### src/rtl/vga_mem_arbiter.sv
// Arbitrates a single-port pixel memory between line-buffer prefetch bursts and a writer,
// offering one write slot between display bursts and streaming read data into a line buffer.
module vga_mem_arbiter #(
    parameter int unsigned H_ACTIVE = 640,
    parameter int unsigned BURST    = 16,
    parameter int unsigned ADDR_W   = 19
) (
    input  logic              clk,
    input  logic              rst,
    input  logic              line_req,
    input  logic [9:0]        line_num,
    input  logic              wr_req,
    input  logic [ADDR_W-1:0] wr_addr,
    input  logic [7:0]        wr_data,
    output logic              wr_ack,
    output logic [ADDR_W-1:0] mem_addr,
    output logic              mem_we,
    output logic [7:0]        mem_wdata,
    input  logic [7:0]        mem_rdata,
    output logic              lb_we,
    output logic [9:0]        lb_addr,
    output logic [7:0]        lb_wdata,
    output logic              line_done,
    output logic              busy,
    output logic              overrun
);

    localparam int unsigned CW = $clog2(BURST + 1);
    localparam logic [31:0] HA = 32'(H_ACTIVE);
    localparam logic [9:0]  LAST_X = 10'(H_ACTIVE - 1);

    typedef enum logic [1:0] {IDLE, RD, WSLOT} state_t;

    state_t            state;
    logic [ADDR_W-1:0] base;
    logic [ADDR_W-1:0] line_base;
    logic [9:0]        x;
    logic [CW-1:0]     burst_cnt;
    logic              rd_valid;
    logic [9:0]        rd_x;
    logic              busy_q;
    logic              overrun_q;
    logic              accept;
    logic              last_read;
    logic              slot_ok;
    logic              write_grant;

    // line_num * H_ACTIVE as a sum of shifted copies, one per set bit of the constant
    always_comb begin
        line_base = '0;
        for (int b = 0; b < 32; b++) begin
            if (HA[b]) line_base = line_base + (ADDR_W'(line_num) << b);
        end
    end

    assign accept      = line_req && (state == IDLE) && !busy_q;
    assign last_read   = (x == LAST_X);
    assign slot_ok     = ((int'(burst_cnt) + 1) >= int'(BURST)) && wr_req && !last_read;
    assign write_grant = !rst && wr_req && (((state == IDLE) && !accept) || (state == WSLOT));

    always_comb begin
        mem_we    = write_grant;
        wr_ack    = write_grant;
        mem_wdata = write_grant ? wr_data : 8'h00;
        mem_addr  = '0;
        if (write_grant) begin
            mem_addr = wr_addr;
        end else if (state == RD && !rst) begin
            mem_addr = base + ADDR_W'(x);
        end
    end

    // Read data arrives one cycle after its address, so the line-buffer side lags by one.
    assign lb_we     = rd_valid;
    assign lb_addr   = rd_x;
    assign lb_wdata  = rd_valid ? mem_rdata : 8'h00;
    assign line_done = rd_valid && (rd_x == LAST_X);
    assign busy      = busy_q;
    assign overrun   = overrun_q;

    always_ff @(posedge clk) begin
        if (rst) begin
            state     <= IDLE;
            base      <= '0;
            x         <= '0;
            burst_cnt <= '0;
            rd_valid  <= 1'b0;
            rd_x      <= '0;
            busy_q    <= 1'b0;
            overrun_q <= 1'b0;
        end else begin
            rd_valid <= (state == RD);
            rd_x     <= x;
            if (line_req && !accept) overrun_q <= 1'b1;
            if (accept) busy_q <= 1'b1;
            else if (line_done) busy_q <= 1'b0;

            unique case (state)
                IDLE: begin
                    if (accept) begin
                        base      <= line_base;
                        x         <= '0;
                        burst_cnt <= '0;
                        state     <= RD;
                    end
                end
                RD: begin
                    x <= x + 10'd1;
                    if (last_read) begin
                        state <= IDLE;
                    end else if (slot_ok) begin
                        state     <= WSLOT;
                        burst_cnt <= '0;
                    end else if (int'(burst_cnt) < int'(BURST)) begin
                        // saturate so a late wr_req still gets the next slot
                        burst_cnt <= burst_cnt + 1'b1;
                    end
                end
                WSLOT: state <= RD;
                default: state <= IDLE;
            endcase
        end
    end

endmodule

### config.mk
export PLATFORM = ihp-sg13g2
export DESIGN_NAME = vga_mem_arbiter
export DESIGN_NICKNAME = d
export VERILOG_FILES = /design/src/rtl/vga_mem_arbiter.sv
export SDC_FILE = /design/constraint.sdc
export NUM_CORES = 1
export LEC_CHECK = 0
export ABC_AREA = 1
export BUFFER_PORTS_ARGS = -buffer_cell sg13g2_buf_2
export CORE_MARGIN = 24
export CORE_UTILIZATION = 50
export CTS_CLUSTER_DIAMETER = 40
export DETAILED_ROUTE_END_ITERATION = 8
export PLACE_DENSITY = 0.88
export SETUP_SLACK_MARGIN = 0.15
export SLEW_MARGIN = 5
export SYNTH_ARGS = -nofsm -noshare
export SYNTH_HDL_FRONTEND = slang
export SYNTH_SLANG_ARGS = --single-unit
### constraint.sdc
create_clock -name clk -period 4.4 [get_ports clk]
set_input_delay 0.88 -clock clk [delete_from_list [all_inputs] [get_ports clk]]
set_output_delay 0.88 -clock clk [all_outputs]
set_load 0.01 [all_outputs]
* Word-level counts from Yosys, hierarchy flattened
Index checks and enable logic that the tools add are counted.
Storage, ports and cells: flip-flop bits (word level) 49, latch bits 0, memory bits (writable) 0, ROM bits 0, input bits 49, output and inout port bits 51, logic and storage cells 62, memories 0
Cells by class: add/subtract/negate cells 5, multiply operators 0, divide/modulo/power cells 0, magnitude comparators 2, equal/unequal tests 8, shifts and indexed selects 0, muxes and demuxes 17, bitwise operators 0, reductions and logical operators 22
Operators with widths (count):
- $mux W19 | 2
- $eq A10 B10 Y1 const B | 2
- $mux W5 | 4
- $pmux W10 S2 | 1
- $add A17 B19 Y19 | 1
- $add A19 B10 Y19 | 1
- $mux W8 | 2
- $add A10 B1 Y10 const B | 1
- $logic_and A1 B1 Y1 | 10
- $mux W10 | 1
- $pmux W5 S2 | 1
- $add A5 B1 Y6 const B | 1
- $ge A6 B5 Y1 const B | 1
- $mux W2 | 3
- $pmux W2 S3 | 1
- $reduce_and A2 Y1 | 3
- $add A5 B1 Y5 const B | 1
- $lt A5 B5 Y1 const B | 1
- $logic_not A1 Y1 | 4
- $ne A2 B2 Y1 const B | 2
- $reduce_and A4 Y1 | 1
- $reduce_bool A2 Y1 | 2
- $ne A3 B2 Y1 const B | 1
- $ne A3 B3 Y1 const B | 1
- other kinds (5) | 6

* Logic depth before layout (Yosys ltp)
Gate-level depths: netlist (run 1).
depth in word-level cells 8, gate-level depth with buffers 15, mapped depth without buffers 15

* Least setup slack after synthesis (run 1)
Ideal clock, no wire load.
path kind input port to output port, from input port line_req, to output port mem_addr[14], data arrival time 1796 ps, slack 1724 ps, cell stages on the path 7, cells stage by stage inv_1 nor4_1 inv_1 nand2_1 inv_1 buf_1 a21o_1
Between the ends: word-level cells in the longest chain between the ends 7
RTL lines:
- start: declaration | line 10 | input logic line_req,
- $logic_and A1 B1 Y1 (2 in series) | line 56 | assign accept = line_req && (state == IDLE) && !busy_q;
- $logic_not A1 Y1 | line 59 | assign write_grant = !rst && wr_req && (((state == IDLE) && !accept) || (state == WSLOT));
- $logic_and A1 B1 Y1 | line 59
- $logic_or A1 B1 Y1 | line 59
- $logic_and A1 B1 Y1 | line 59
- named net mem_we | line 17 | output logic mem_we,
- $mux W19 | line 66 | if (write_grant) begin
- end: declaration | line 16 | output logic [ADDR_W-1:0] mem_addr,
The timed path passes the listed nets, and every way through them passes these cells.

* Worst setup path after layout (run 1)
from input port rst, to output port mem_addr[15]
Between the ends: word-level cells in the longest chain between the ends 4, elaborated cells on any way between the ends 6, those cells by class 2 x mux; 4 x reduce/logical
RTL lines:
- start: declaration | line 9 | input logic rst,
- $logic_not A1 Y1 * | line 59, 68
- $logic_and A1 B1 Y1, on equally long branches | line 68, 59
- $mux W19 / $logic_and A1 B1 Y1 (equally long branches) | line 68, 59
- $mux W19 * | line 66
Mark *: on every way between the ends. The rest lies on a longest branch, timed or not.

==> impl_metrics.py, run 1 <==
metrics = {
    "placed_design": {
        "dp_hpwl_um": 9860,
        "dpl_cell_area_um2": 6100,
        "portBuffers": 99,
        "dp_slack_ns": 1.37,
        "place_congestion": 0.594,
    },
    "power": {
        "power_density_nw_per_um2": 148,
        "p_leak_uw": 0.220,
        "power_frac_comb_pct": 19.9,
        "pwr-share-clk_pct": 18.2,
        "irDropWorstVdd_v": 0.00187,
        "intPower_uw": 711,
        "p_sw_share_pct": 23.5,
        "p_switching_uw": 219,
        "pwr-share-seq_pct": 61.9,
    },
    "timing": {
        "fin_ws_ns": 1.36,
        "fin_skew_ns": 0.00661,
        "fin_crit_sh_pct": 69.0,
        "fmax_ghz": 0.329,
        "tns_ns": 0,
        "rsz0062_at_grt": "false",
        "setup_viol": 0,
        "drv_fanout": 0,
        "hold_violations": 0,
        "fin_crit_ns": 3.04,
        "tightest_slew_ns": 0.337,
        "maxSlewHeadroom_pct": 86.6,
        "drv_slew": 0,
    },
    "critical_path": {
        "worst_ep_required_time_ns": 3.52,
        "max_stage_delay_ns": 0.19,
        "path_cells": "buf_2 -> inv_1 -> and3_1 -> nand2_1 -> inv_1 -> buf_1 -> buf_1 -> nand2_1 -> o21ai_1 -> buf_2",
        "worstSetupPathType": "input pin to primary output",
        "worstPathArrival_ns": 2.16,
        "cp-end-kind": "primary output",
        "path_max_fanout": 7,
        "cp_slowest_cell": "buf_1",
        "startpoint_type": "input pin",
    },
    "layout": {
        "nets": 589,
        "stdcell_area_um2": 6260,
        "diodes": 0,
        "drive_gt1_share_pct": 22.6,
        "area_growth_pct": 28.7,
    },
    "synth": {
        "yosys_warnings": 1,
        "syn_inst": 384,
        "synth_cell_types": 27,
        "synthesis.area_um2": 4870,
        "yosysSeqAreaShare_pct": 42.3,
        "syn_area_per_cell_um2": 12.7,
        "synth-seq-cells": 42,
    },
    "global_route": {
        "grt_pass1_vias": 2843,
        "grtUsageTotal_pct": 7.45,
        "antenna_found_initial": 0,
        "gr-total-overflow": 0,
        "grt_max_degree": 9,
        "grt_pass1_wl_um": 18100,
    },
    "clock_tree": {
        "cts_tree": "built",
        "cts-root-buf": "buf_4",
        "clk-insertion-delay-late_ns": 0.23,
        "cts_setup_buffers": 0,
        "clk_path_buf_depth": 2,
        "cts_num_sinks": 42,
        "cts_buffers": 9,
        "post_cts_resized": 0,
        "htree_levels": 3,
        "clk_pin_slew_ns": 0.04,
        "postCtsHoldBufs": 0,
    },
    "routing": {
        "routed_via_density": 5.30,
        "wl_per_cell_um": 21.4,
        "top_layer": "Metal4",
        "drcViolationCount": 0,
        "wl_metal3_um": 5210,
        "drtPass1Iterations": 4,
        "drt_wl_total_um": 11700,
        "metal2Wirelength_um": 6030,
        "metal4_length_um": 412,
        "postRouteAntennaNets": 0,
        "routed-via-count": 2884,
        "first_iter_violations": 180,
    },
    "floorplanning": {
        "rows": 25,
        "io_pins": 100,
        "chipHeight_um": 147,
        "nWellTaps": 0,
        "dieWidth_um": 147,
        "core_um2": 9300,
        "die_area_um2": 21500,
        "start_util_pct": 52.4,
    },
    "run_status": {
        "status": "completed",
    },
    "hold_path": {
        "hold_path.class": "flop to flop",
    },
    "job": {
        "drv_cap": 0,
    },
}
-- routing by layer --
metal   track usage (%)  vias up
Metal1                -     1535
Metal2             18.9     1269
Metal3             11.7       80
Metal4                0        0
Metal5                0        -
-- through the flow --
| stage | cells | hold slack (ns) | power [µW] | utilization [%] |
|---|---|---|---|---|
| 2_1_floorplan | 425 | 0.274 | 693 | - |
| 6_report | 544 | 0.291 | 929 | 67.4 |
| 5_1_grt | 544 | 0.319 | 976 | 67.4 |
| 4_1_cts | 544 | 0.295 | 933 | 67.4 |
| 3_3_place_gp | 529 | 0.272 | 757 | 65.6 |
| 3_5_place_dp | 529 | 0.281 | 764 | 65.6 |
-- critical path, delay by kind of cell --
family	cells	cell delay, ns
buffers and inverters	6	0.82
AND/OR/NAND/NOR	3	0.41
AO/OA/AOI/OAI	1	0.05
-- placed cells by master, fill, tap and decap left out, drive strengths merged, types with 10 or more instances in the layout --
cell    instances
nand2b         10
buf           123
inv            64
a21oi          29
o21ai          36
dfrbpq         42
nor2           43
nor2b          15
tiehi          42
nand3          15
nand2          83
-- state kept, by name, indices dropped and copies added (netlist names) --
| name | cells |
|---|---|
| base | 12 |
| lb_addr | 10 |
| x | 10 |
| burst_cnt | 5 |
| state | 2 |
| busy | 1 |
| lb_we | 1 |
| overrun | 1 |
-- path summary, 6_finish.rpt --
path,cells past startpoint,to,slack (ns),start
setup / recovery,10,mem_addr[15],1.36,rst
hold / removal,2,overrun,0.29,overrun
setup reg to reg,12,burst_cnt[0],2.79,x[1]
hold reg to reg,2,overrun,0.29,overrun
-- layout make-up --
cell class,instances,area (µm²)
clock buffer,9,131
clock inverter,6,32.7
fill,486,3040
inverter,58,316
multi-input combinational,273,2410
sequential,42,2060
tie,42,305
timing repair buffer,114,1010
-- synth_stat cells (all sizes together) --
cell | number | area share (%)
a221oi | 1 | 0.30
a21o | 1 | 0.26
xnor2 | 6 | 1.8
nor4 | 2 | 0.45
and2 | 1 | 0.19
tiehi | 1 | 0.15
and3 | 1 | 0.26
nor2b | 15 | 2.8
nand2 | 83 | 13
a21oi | 29 | 5.4
dfrbpq | 42 | 42
or2 | 2 | 0.37
nand4 | 7 | 1.6
nand3b | 1 | 0.26
inv | 58 | 6.5
buf | 10 | 1.5
o21ai | 36 | 6.7
nand3 | 15 | 2.8
nor2 | 43 | 6.8
xor2 | 5 | 1.5
nor3 | 7 | 1.5
nand2b | 10 | 2.0
a22oi | 8 | 1.8
-- kinds of logic after synthesis --
logic type,Yosys count,synth area share (%)
AOI/OAI and AO/OA,75,14.5
xor gates and xnor gates,11,3.28
buffers and inverters,68,7.98
DFF,42,42.3
other,1,0.149
and+or+nand+nor,187,31.9
-- power by group through the flow --
stage,Clock [µW],Sequential [µW],Combinational [µW]
global route,191,578,208
CTS,174,575,184
floorplan,0,578,115
detailed placement,0,582,183
global placement,0,580,178
finish,169,575,185
Power figures use the tool's default switching activity.
==> run 2, diff against run 1 <==
--- a/config.mk
+++ b/config.mk
@@ -8,10 +8,10 @@
 export ABC_AREA = 1
 export BUFFER_PORTS_ARGS = -buffer_cell sg13g2_buf_2
 export CORE_MARGIN = 24
-export CORE_UTILIZATION = 50
+export CORE_UTILIZATION = 47
 export CTS_CLUSTER_DIAMETER = 40
 export DETAILED_ROUTE_END_ITERATION = 8
-export PLACE_DENSITY = 0.88
+export PLACE_DENSITY = 0.87
 export SETUP_SLACK_MARGIN = 0.15
 export SLEW_MARGIN = 5
 export SYNTH_ARGS = -nofsm -noshare
==> constraint.sdc (replaced) <==
create_clock -name clk -period 2.59 [get_ports clk]
set_input_delay 0.518 -clock clk [delete_from_list [all_inputs] [get_ports clk]]
set_output_delay 0.518 -clock clk [all_outputs]
set_load 0.01 [all_outputs]
==> run 2 against run 1 <==
Effect of this change: die area is 4.3% higher; worst setup slack lost 1.0 ns; first-iteration DRC count decreased by 21%; register-to-register slack lost 1.8 ns; sequential share of layout area is 0.16 points lower; sequential power up 70%; critical path depth increased by 2; wire length rose by 0.12%; global-route usage down 0.51 points; design area up 0.49%; critical path type is now flop to primary output; largest power group unchanged.
==> impl_metrics.py, run 2 (synthesized netlist as in run 1, its figures left out) <==
metrics = {
    "routing": {
        "metal4_length_um": 322,
        "routed-via-count": 2838,
        "wl_metal3_um": 5060,
        "first_iter_violations": 143,
        "metal2Wirelength_um": 6280,
        "top_layer": "Metal4",
        "drt_wl_total_um": 11700,
        "wl_per_cell_um": 21.3,
        "drtPass1Iterations": 4,
        "routed_via_density": 5.18,
        "drcViolationCount": 0,
        "postRouteAntennaNets": 0,
    },
    "floorplanning": {
        "dieWidth_um": 150,
        "rows": 26,
        "start_util_pct": 48.7,
        "io_pins": 100,
        "nWellTaps": 0,
        "core_um2": 10000,
        "chipHeight_um": 150,
        "die_area_um2": 22400,
    },
    "layout": {
        "most-common-layout-cells": "buf_2 (100), nand2_1 (75), inv_1 (64)",
        "diodes": 0,
        "utilization_pct": 62.9,
        "area_growth_pct": 29.3,
        "layout_commonest_cell": "buf_2",
        "largest_reg_flops": 12,
        "regMostFlops": "base",
        "drive_gt1_share_pct": 22.6,
        "nets": 593,
    },
    "timing": {
        "tightest_slew_ns": 0.321,
        "maxSlewHeadroom_pct": 87.2,
        "tns_ns": 0,
        "rsz0062_at_grt": "false",
        "fin_crit_ns": 2.26,
        "setup_viol": 0,
        "drv_slew": 0,
        "hold_violations": 0,
        "fin_crit_sh_pct": 87.4,
        "fmax_ghz": 0.442,
        "drv_fanout": 0,
        "fin_skew_ns": 0.00533,
    },
    "critical_path": {
        "max_stage_delay_ns": 0.24,
        "path_delay_family": "simple AND/OR/NAND/NOR gates",
        "crit_path_frequent_cell": "nand2_2",
        "worst_ep_required_time_ns": 2.07,
        "cp-end-kind": "primary output",
        "cp_slowest_cell": "dfrbpq_1",
        "startpoint_type": "flop",
        "path_cells": "xor2_1 -> nand2b_2 -> nand2_2 -> nand2_2 -> nand2_2 -> nand4_1 -> nor3_2 -> nand4_1 -> nand2_1 -> nand3_1 -> nand2_1 -> buf_2",
        "worstPathArrival_ns": 1.74,
        "worstSetupPathType": "flop to primary output",
        "reg2reg_slack_ns": 0.98,
        "path_buf_inv": 1,
        "path_max_fanout": 5,
    },
    "clock_tree": {
        "htree_levels": 3,
        "clk-insertion-delay-late_ns": 0.23,
        "cts_setup_buffers": 0,
        "cts_buffers": 9,
        "cts-root-buf": "buf_4",
        "cts_num_sinks": 42,
        "postCtsHoldBufs": 0,
        "cts_tree": "built",
        "post_cts_resized": 0,
        "clk_path_buf_depth": 2,
        "clk_pin_slew_ns": 0.04,
    },
    "power": {
        "irDropWorstVdd_v": 0.00413,
        "power_density_nw_per_um2": 251,
        "p_leak_uw": 0.259,
    },
    "placed_design": {
        "portBuffers": 99,
        "dp_hpwl_um": 9870,
        "place_congestion": 0.557,
    },
    "global_route": {
        "antenna_found_initial": 0,
        "grtUsageTotal_pct": 6.94,
        "gr-total-overflow": 0,
        "grt_pass1_wl_um": 17500,
        "grt_pass1_vias": 2758,
        "grt_max_degree": 9,
    },
    "job": {
        "drv_cap": 0,
    },
    "run_status": {
        "status": "completed",
    },
    "hold_path": {
        "hold_path.class": "flop to flop",
    },
}
## run 2: changes by cell type in the layout (fill, tap and decap cells not counted), sizes merged
cell	previous run	this run
buf	123	127
## run 2: tightest hold or removal path, stage by stage, from the launching register on
cell      delay [ns]
dfrbpq_1        0.18
a21oi_1         0.05
nor2_1          0.03
## run 2: area by class of cell
type	instances	area, µm²
fill	554	3710
multi-input combinational	273	2410
sequential	42	2060
timing repair buffer	118	1040
inverter	58	316
tie	42	305
clock buffer	9	131
clock inverter	6	32.7
## run 2: routing by layer
layer / vias to the layer above / global-route usage (%)
Metal5: - / 0
Metal4: 0 / 0
Metal3: 71 / 10.6
Metal2: 1225 / 18.0
Metal1: 1542 / -
## run 2: power by group
| part | internal, µW | switching (µW) |
|---|---|---|
| clock network | 135 | 149 |
| registers | 950 | 26.5 |
| logic | 124 | 193 |
## run 2: per-stage QoR
step	hold WS (ns)	cell area (µm²)	instances	worst slack [ns]	total power, µW
floorplan	0.274	5170	425	0.638	1180
global placement	0.270	6120	531	0.611	1290
detailed placement	0.287	6120	531	0.529	1300
CTS	0.299	6280	546	0.272	1580
global route	0.324	6290	548	0.152	1660
finish	0.294	6290	548	0.327	1580
## run 2: path summary, 6_finish.rpt
kind	start	end	cells past startpoint
worst max-delay path	x[8]	mem_addr[18]	12
worst min-delay path	overrun	overrun	2
worst max register to register	x[1]	burst_cnt[0]	12
worst min register to register	overrun	overrun	2
==> run 3, diff against run 2 <==
--- a/config.mk
+++ b/config.mk
@@ -7,6 +7,7 @@
 export LEC_CHECK = 0
 export ABC_AREA = 1
 export BUFFER_PORTS_ARGS = -buffer_cell sg13g2_buf_2
+export CORE_ASPECT_RATIO = 1.25
 export CORE_MARGIN = 24
 export CORE_UTILIZATION = 47
 export CTS_CLUSTER_DIAMETER = 40
==> constraint.sdc (replaced) <==
create_clock -name clk -period 2 [get_ports clk]
set_input_delay 0.4 -clock clk [delete_from_list [all_inputs] [get_ports clk]]
set_output_delay 0.4 -clock clk [all_outputs]
set_load 0.01 [all_outputs]
==> run 3 against run 2 <==
Effect of this change: clock-buffer cell count did not move; core utilization grew 3.0 points; clock skew about the same; global-route usage is 0.39 points higher; register-to-register slack worse by 0.59 ns; critical path depth unchanged; highest routed layer is now Metal5; sequential power grew 30%; cell count increased by 5.5%; largest cell class unchanged.
==> impl_metrics.py, run 3 (synthesized netlist as in run 1, its figures left out) <==
metrics = {
    "power": {
        "p_leak_uw": 0.242,
        "p_switching_uw": 479,
        "intPower_uw": 1570,
        "power.total_uw": 2050,
        "p_sw_share_pct": 23.4,
        "pwr-share-clk_pct": 17.7,
        "power_frac_comb_pct": 20.4,
        "power_density_nw_per_um2": 313,
        "irDropWorstVdd_v": 0.00296,
        "pwr-share-seq_pct": 61.8,
    },
    "layout": {
        "diodes": 0,
        "nets": 623,
        "layout_commonest_cell": "buf_2",
        "regMostFlops": "base",
        "stdcell_area_um2": 6560,
        "largest_reg_flops": 12,
        "area_growth_pct": 34.8,
        "drive_gt1_share_pct": 23.5,
        "most-common-layout-cells": "buf_2 (103), nand2_1 (74), inv_1 (63)",
    },
    "critical_path": {
        "path_delay_family": "simple AND/OR/NAND/NOR gates",
        "worstPathArrival_ns": 1.59,
        "crit_path_frequent_cell": "nand2_2",
        "worstSetupPathType": "flop to primary output",
        "startpoint_type": "flop",
        "max_stage_delay_ns": 0.21,
        "worst_ep_required_time_ns": 1.60,
        "cp_slowest_cell": "dfrbpq_2",
        "r2r_end": "burst_cnt[0]",
        "path_cells": "xor2_1 -> nand2b_2 -> nand2_2 -> nand2_2 -> nand2_2 -> nand4_1 -> nor3_2 -> nand4_1 -> buf_1 -> nand2_1 -> o21ai_1 -> buf_2",
        "path_max_fanout": 4,
        "path_buf_inv": 2,
        "reg2reg_slack_ns": 0.39,
        "cp-end-kind": "primary output",
        "reg2regPathDepth": 12,
        "rr_startpoint": "x[1]",
    },
    "floorplanning": {
        "dieWidth_um": 139,
        "die_area_um2": 22500,
        "chipHeight_um": 162,
        "io_pins": 100,
        "rows": 29,
        "nWellTaps": 0,
        "core_um2": 9940,
        "start_util_pct": 49.0,
    },
    "hold_path": {
        "hold_path.class": "flop to flop",
        "whs_path_depth": 2,
        "hold_path_end": "overrun",
        "min-delay-start": "overrun",
    },
    "routing": {
        "routed-via-count": 3039,
        "metal2Wirelength_um": 6680,
        "drtPass1Iterations": 4,
        "drcViolationCount": 0,
        "routed_via_density": 5.26,
        "metal4_length_um": 719,
        "wl_metal3_um": 4850,
        "wl_per_cell_um": 21.3,
        "drt_wl_total_um": 12300,
        "postRouteAntennaNets": 0,
        "first_iter_violations": 178,
    },
    "global_route": {
        "antenna_found_initial": 0,
        "grt_pass1_wl_um": 18400,
        "grt_max_degree": 9,
        "grt_pass1_vias": 2834,
        "gr-total-overflow": 0,
        "grtUsageTotal_pct": 7.33,
    },
    "placed_design": {
        "dp_hpwl_um": 10000,
        "portBuffers": 99,
        "place_congestion": 0.577,
        "dp_slack_ns": 0.199,
        "dpl_cell_area_um2": 6150,
    },
    "clock_tree": {
        "postCtsHoldBufs": 0,
        "cts-root-buf": "buf_4",
        "cts_buffers": 9,
        "clk-insertion-delay-late_ns": 0.23,
        "cts_num_sinks": 42,
        "htree_levels": 3,
        "cts_tree": "built",
        "clk_path_buf_depth": 2,
        "clk_pin_slew_ns": 0.04,
    },
    "timing": {
        "fin_crit_sh_pct": 99.3,
        "drv_fanout": 0,
        "fin_ws_ns": 0.0148,
        "whs_ns": 0.294,
        "tightest_slew_ns": 0.338,
        "rsz0062_at_grt": "true",
        "setup_viol": 0,
        "tns_ns": 0,
        "maxSlewHeadroom_pct": 86.5,
        "fin_skew_ns": 0.00515,
        "fin_crit_ns": 1.99,
        "fmax_ghz": 0.504,
        "hold_violations": 0,
        "drv_slew": 0,
    },
    "run_status": {
        "status": "completed",
    },
    "job": {
        "drv_cap": 0,
    },
}
run 3: changes by cell type in the layout (fill, tap and decap cells not counted), sizes merged:
cell  change
buf      +30
run 3: final cells by class:
type,instances,area [µm²]
Clock inverter,6,32.7
Timing Repair Buffer,148,1280
Sequential cell,42,2060
Multi-Input combinational cell,273,2440
Fill cell,538,3380
Tie cell,42,305
Clock buffer,9,131
Inverter,58,318
run 3: how the worst max path moves through the flow:
stage / depth (start not counted) / slack (ns) / endpoint / startpoint
2_1_floorplan: 7 / 0.28 / mem_addr[14] / line_req
3_3_place_gp: 9 / 0.29 / mem_addr[14] / line_req
3_5_place_dp: 13 / 0.20 / mem_addr[18] / x[8]
4_1_cts: 13 / 0.03 / mem_addr[18] / base[8]
5_1_grt: 12 / -0.13 / mem_addr[18] / base[8]
6_report: 12 / 0.01 / mem_addr[17] / base[8]
run 3: metal layers:
layer	global-route usage, %	up-vias	share of wire, %
Metal3	9.93	107	39
Metal4	0.206	5	5.8
Metal2	20.5	1324	54
Metal1	-	1603	-
Metal5	0	-	0.33
run 3: power groups by stage:
| stage | Clock, µW | Sequential, µW | Combinational, µW |
|---|---|---|---|
| final | 364 | 1270 | 419 |
| after global routing | 413 | 1270 | 471 |
| after CTS | 378 | 1270 | 411 |
| after detailed placement | 0 | 1280 | 406 |
| after global placement | 0 | 1280 | 393 |
| after floorplan | 0 | 1270 | 252 |
run 3: worst register-to-register path: cells and delay by family, from the launching register on:
family	cells	stage delay, ns
compound gates	2	0.36
flops	1	0.21
simple gates	10	0.91
run 3: stage by stage:
step | std cells | util (%)
finish | 578 | 66.0
global route | 578 | 66.0
CTS | 567 | 64.7
detailed placement | 536 | 61.9
global placement | 536 | 61.9
floorplan | 425 | -
run 3: what timing repair did:
action                                  CTS  global route
setup buffers                            16            11
resized for setup                         4            10
endpoints found under the setup margin    8            16
pin swaps                                 6            13
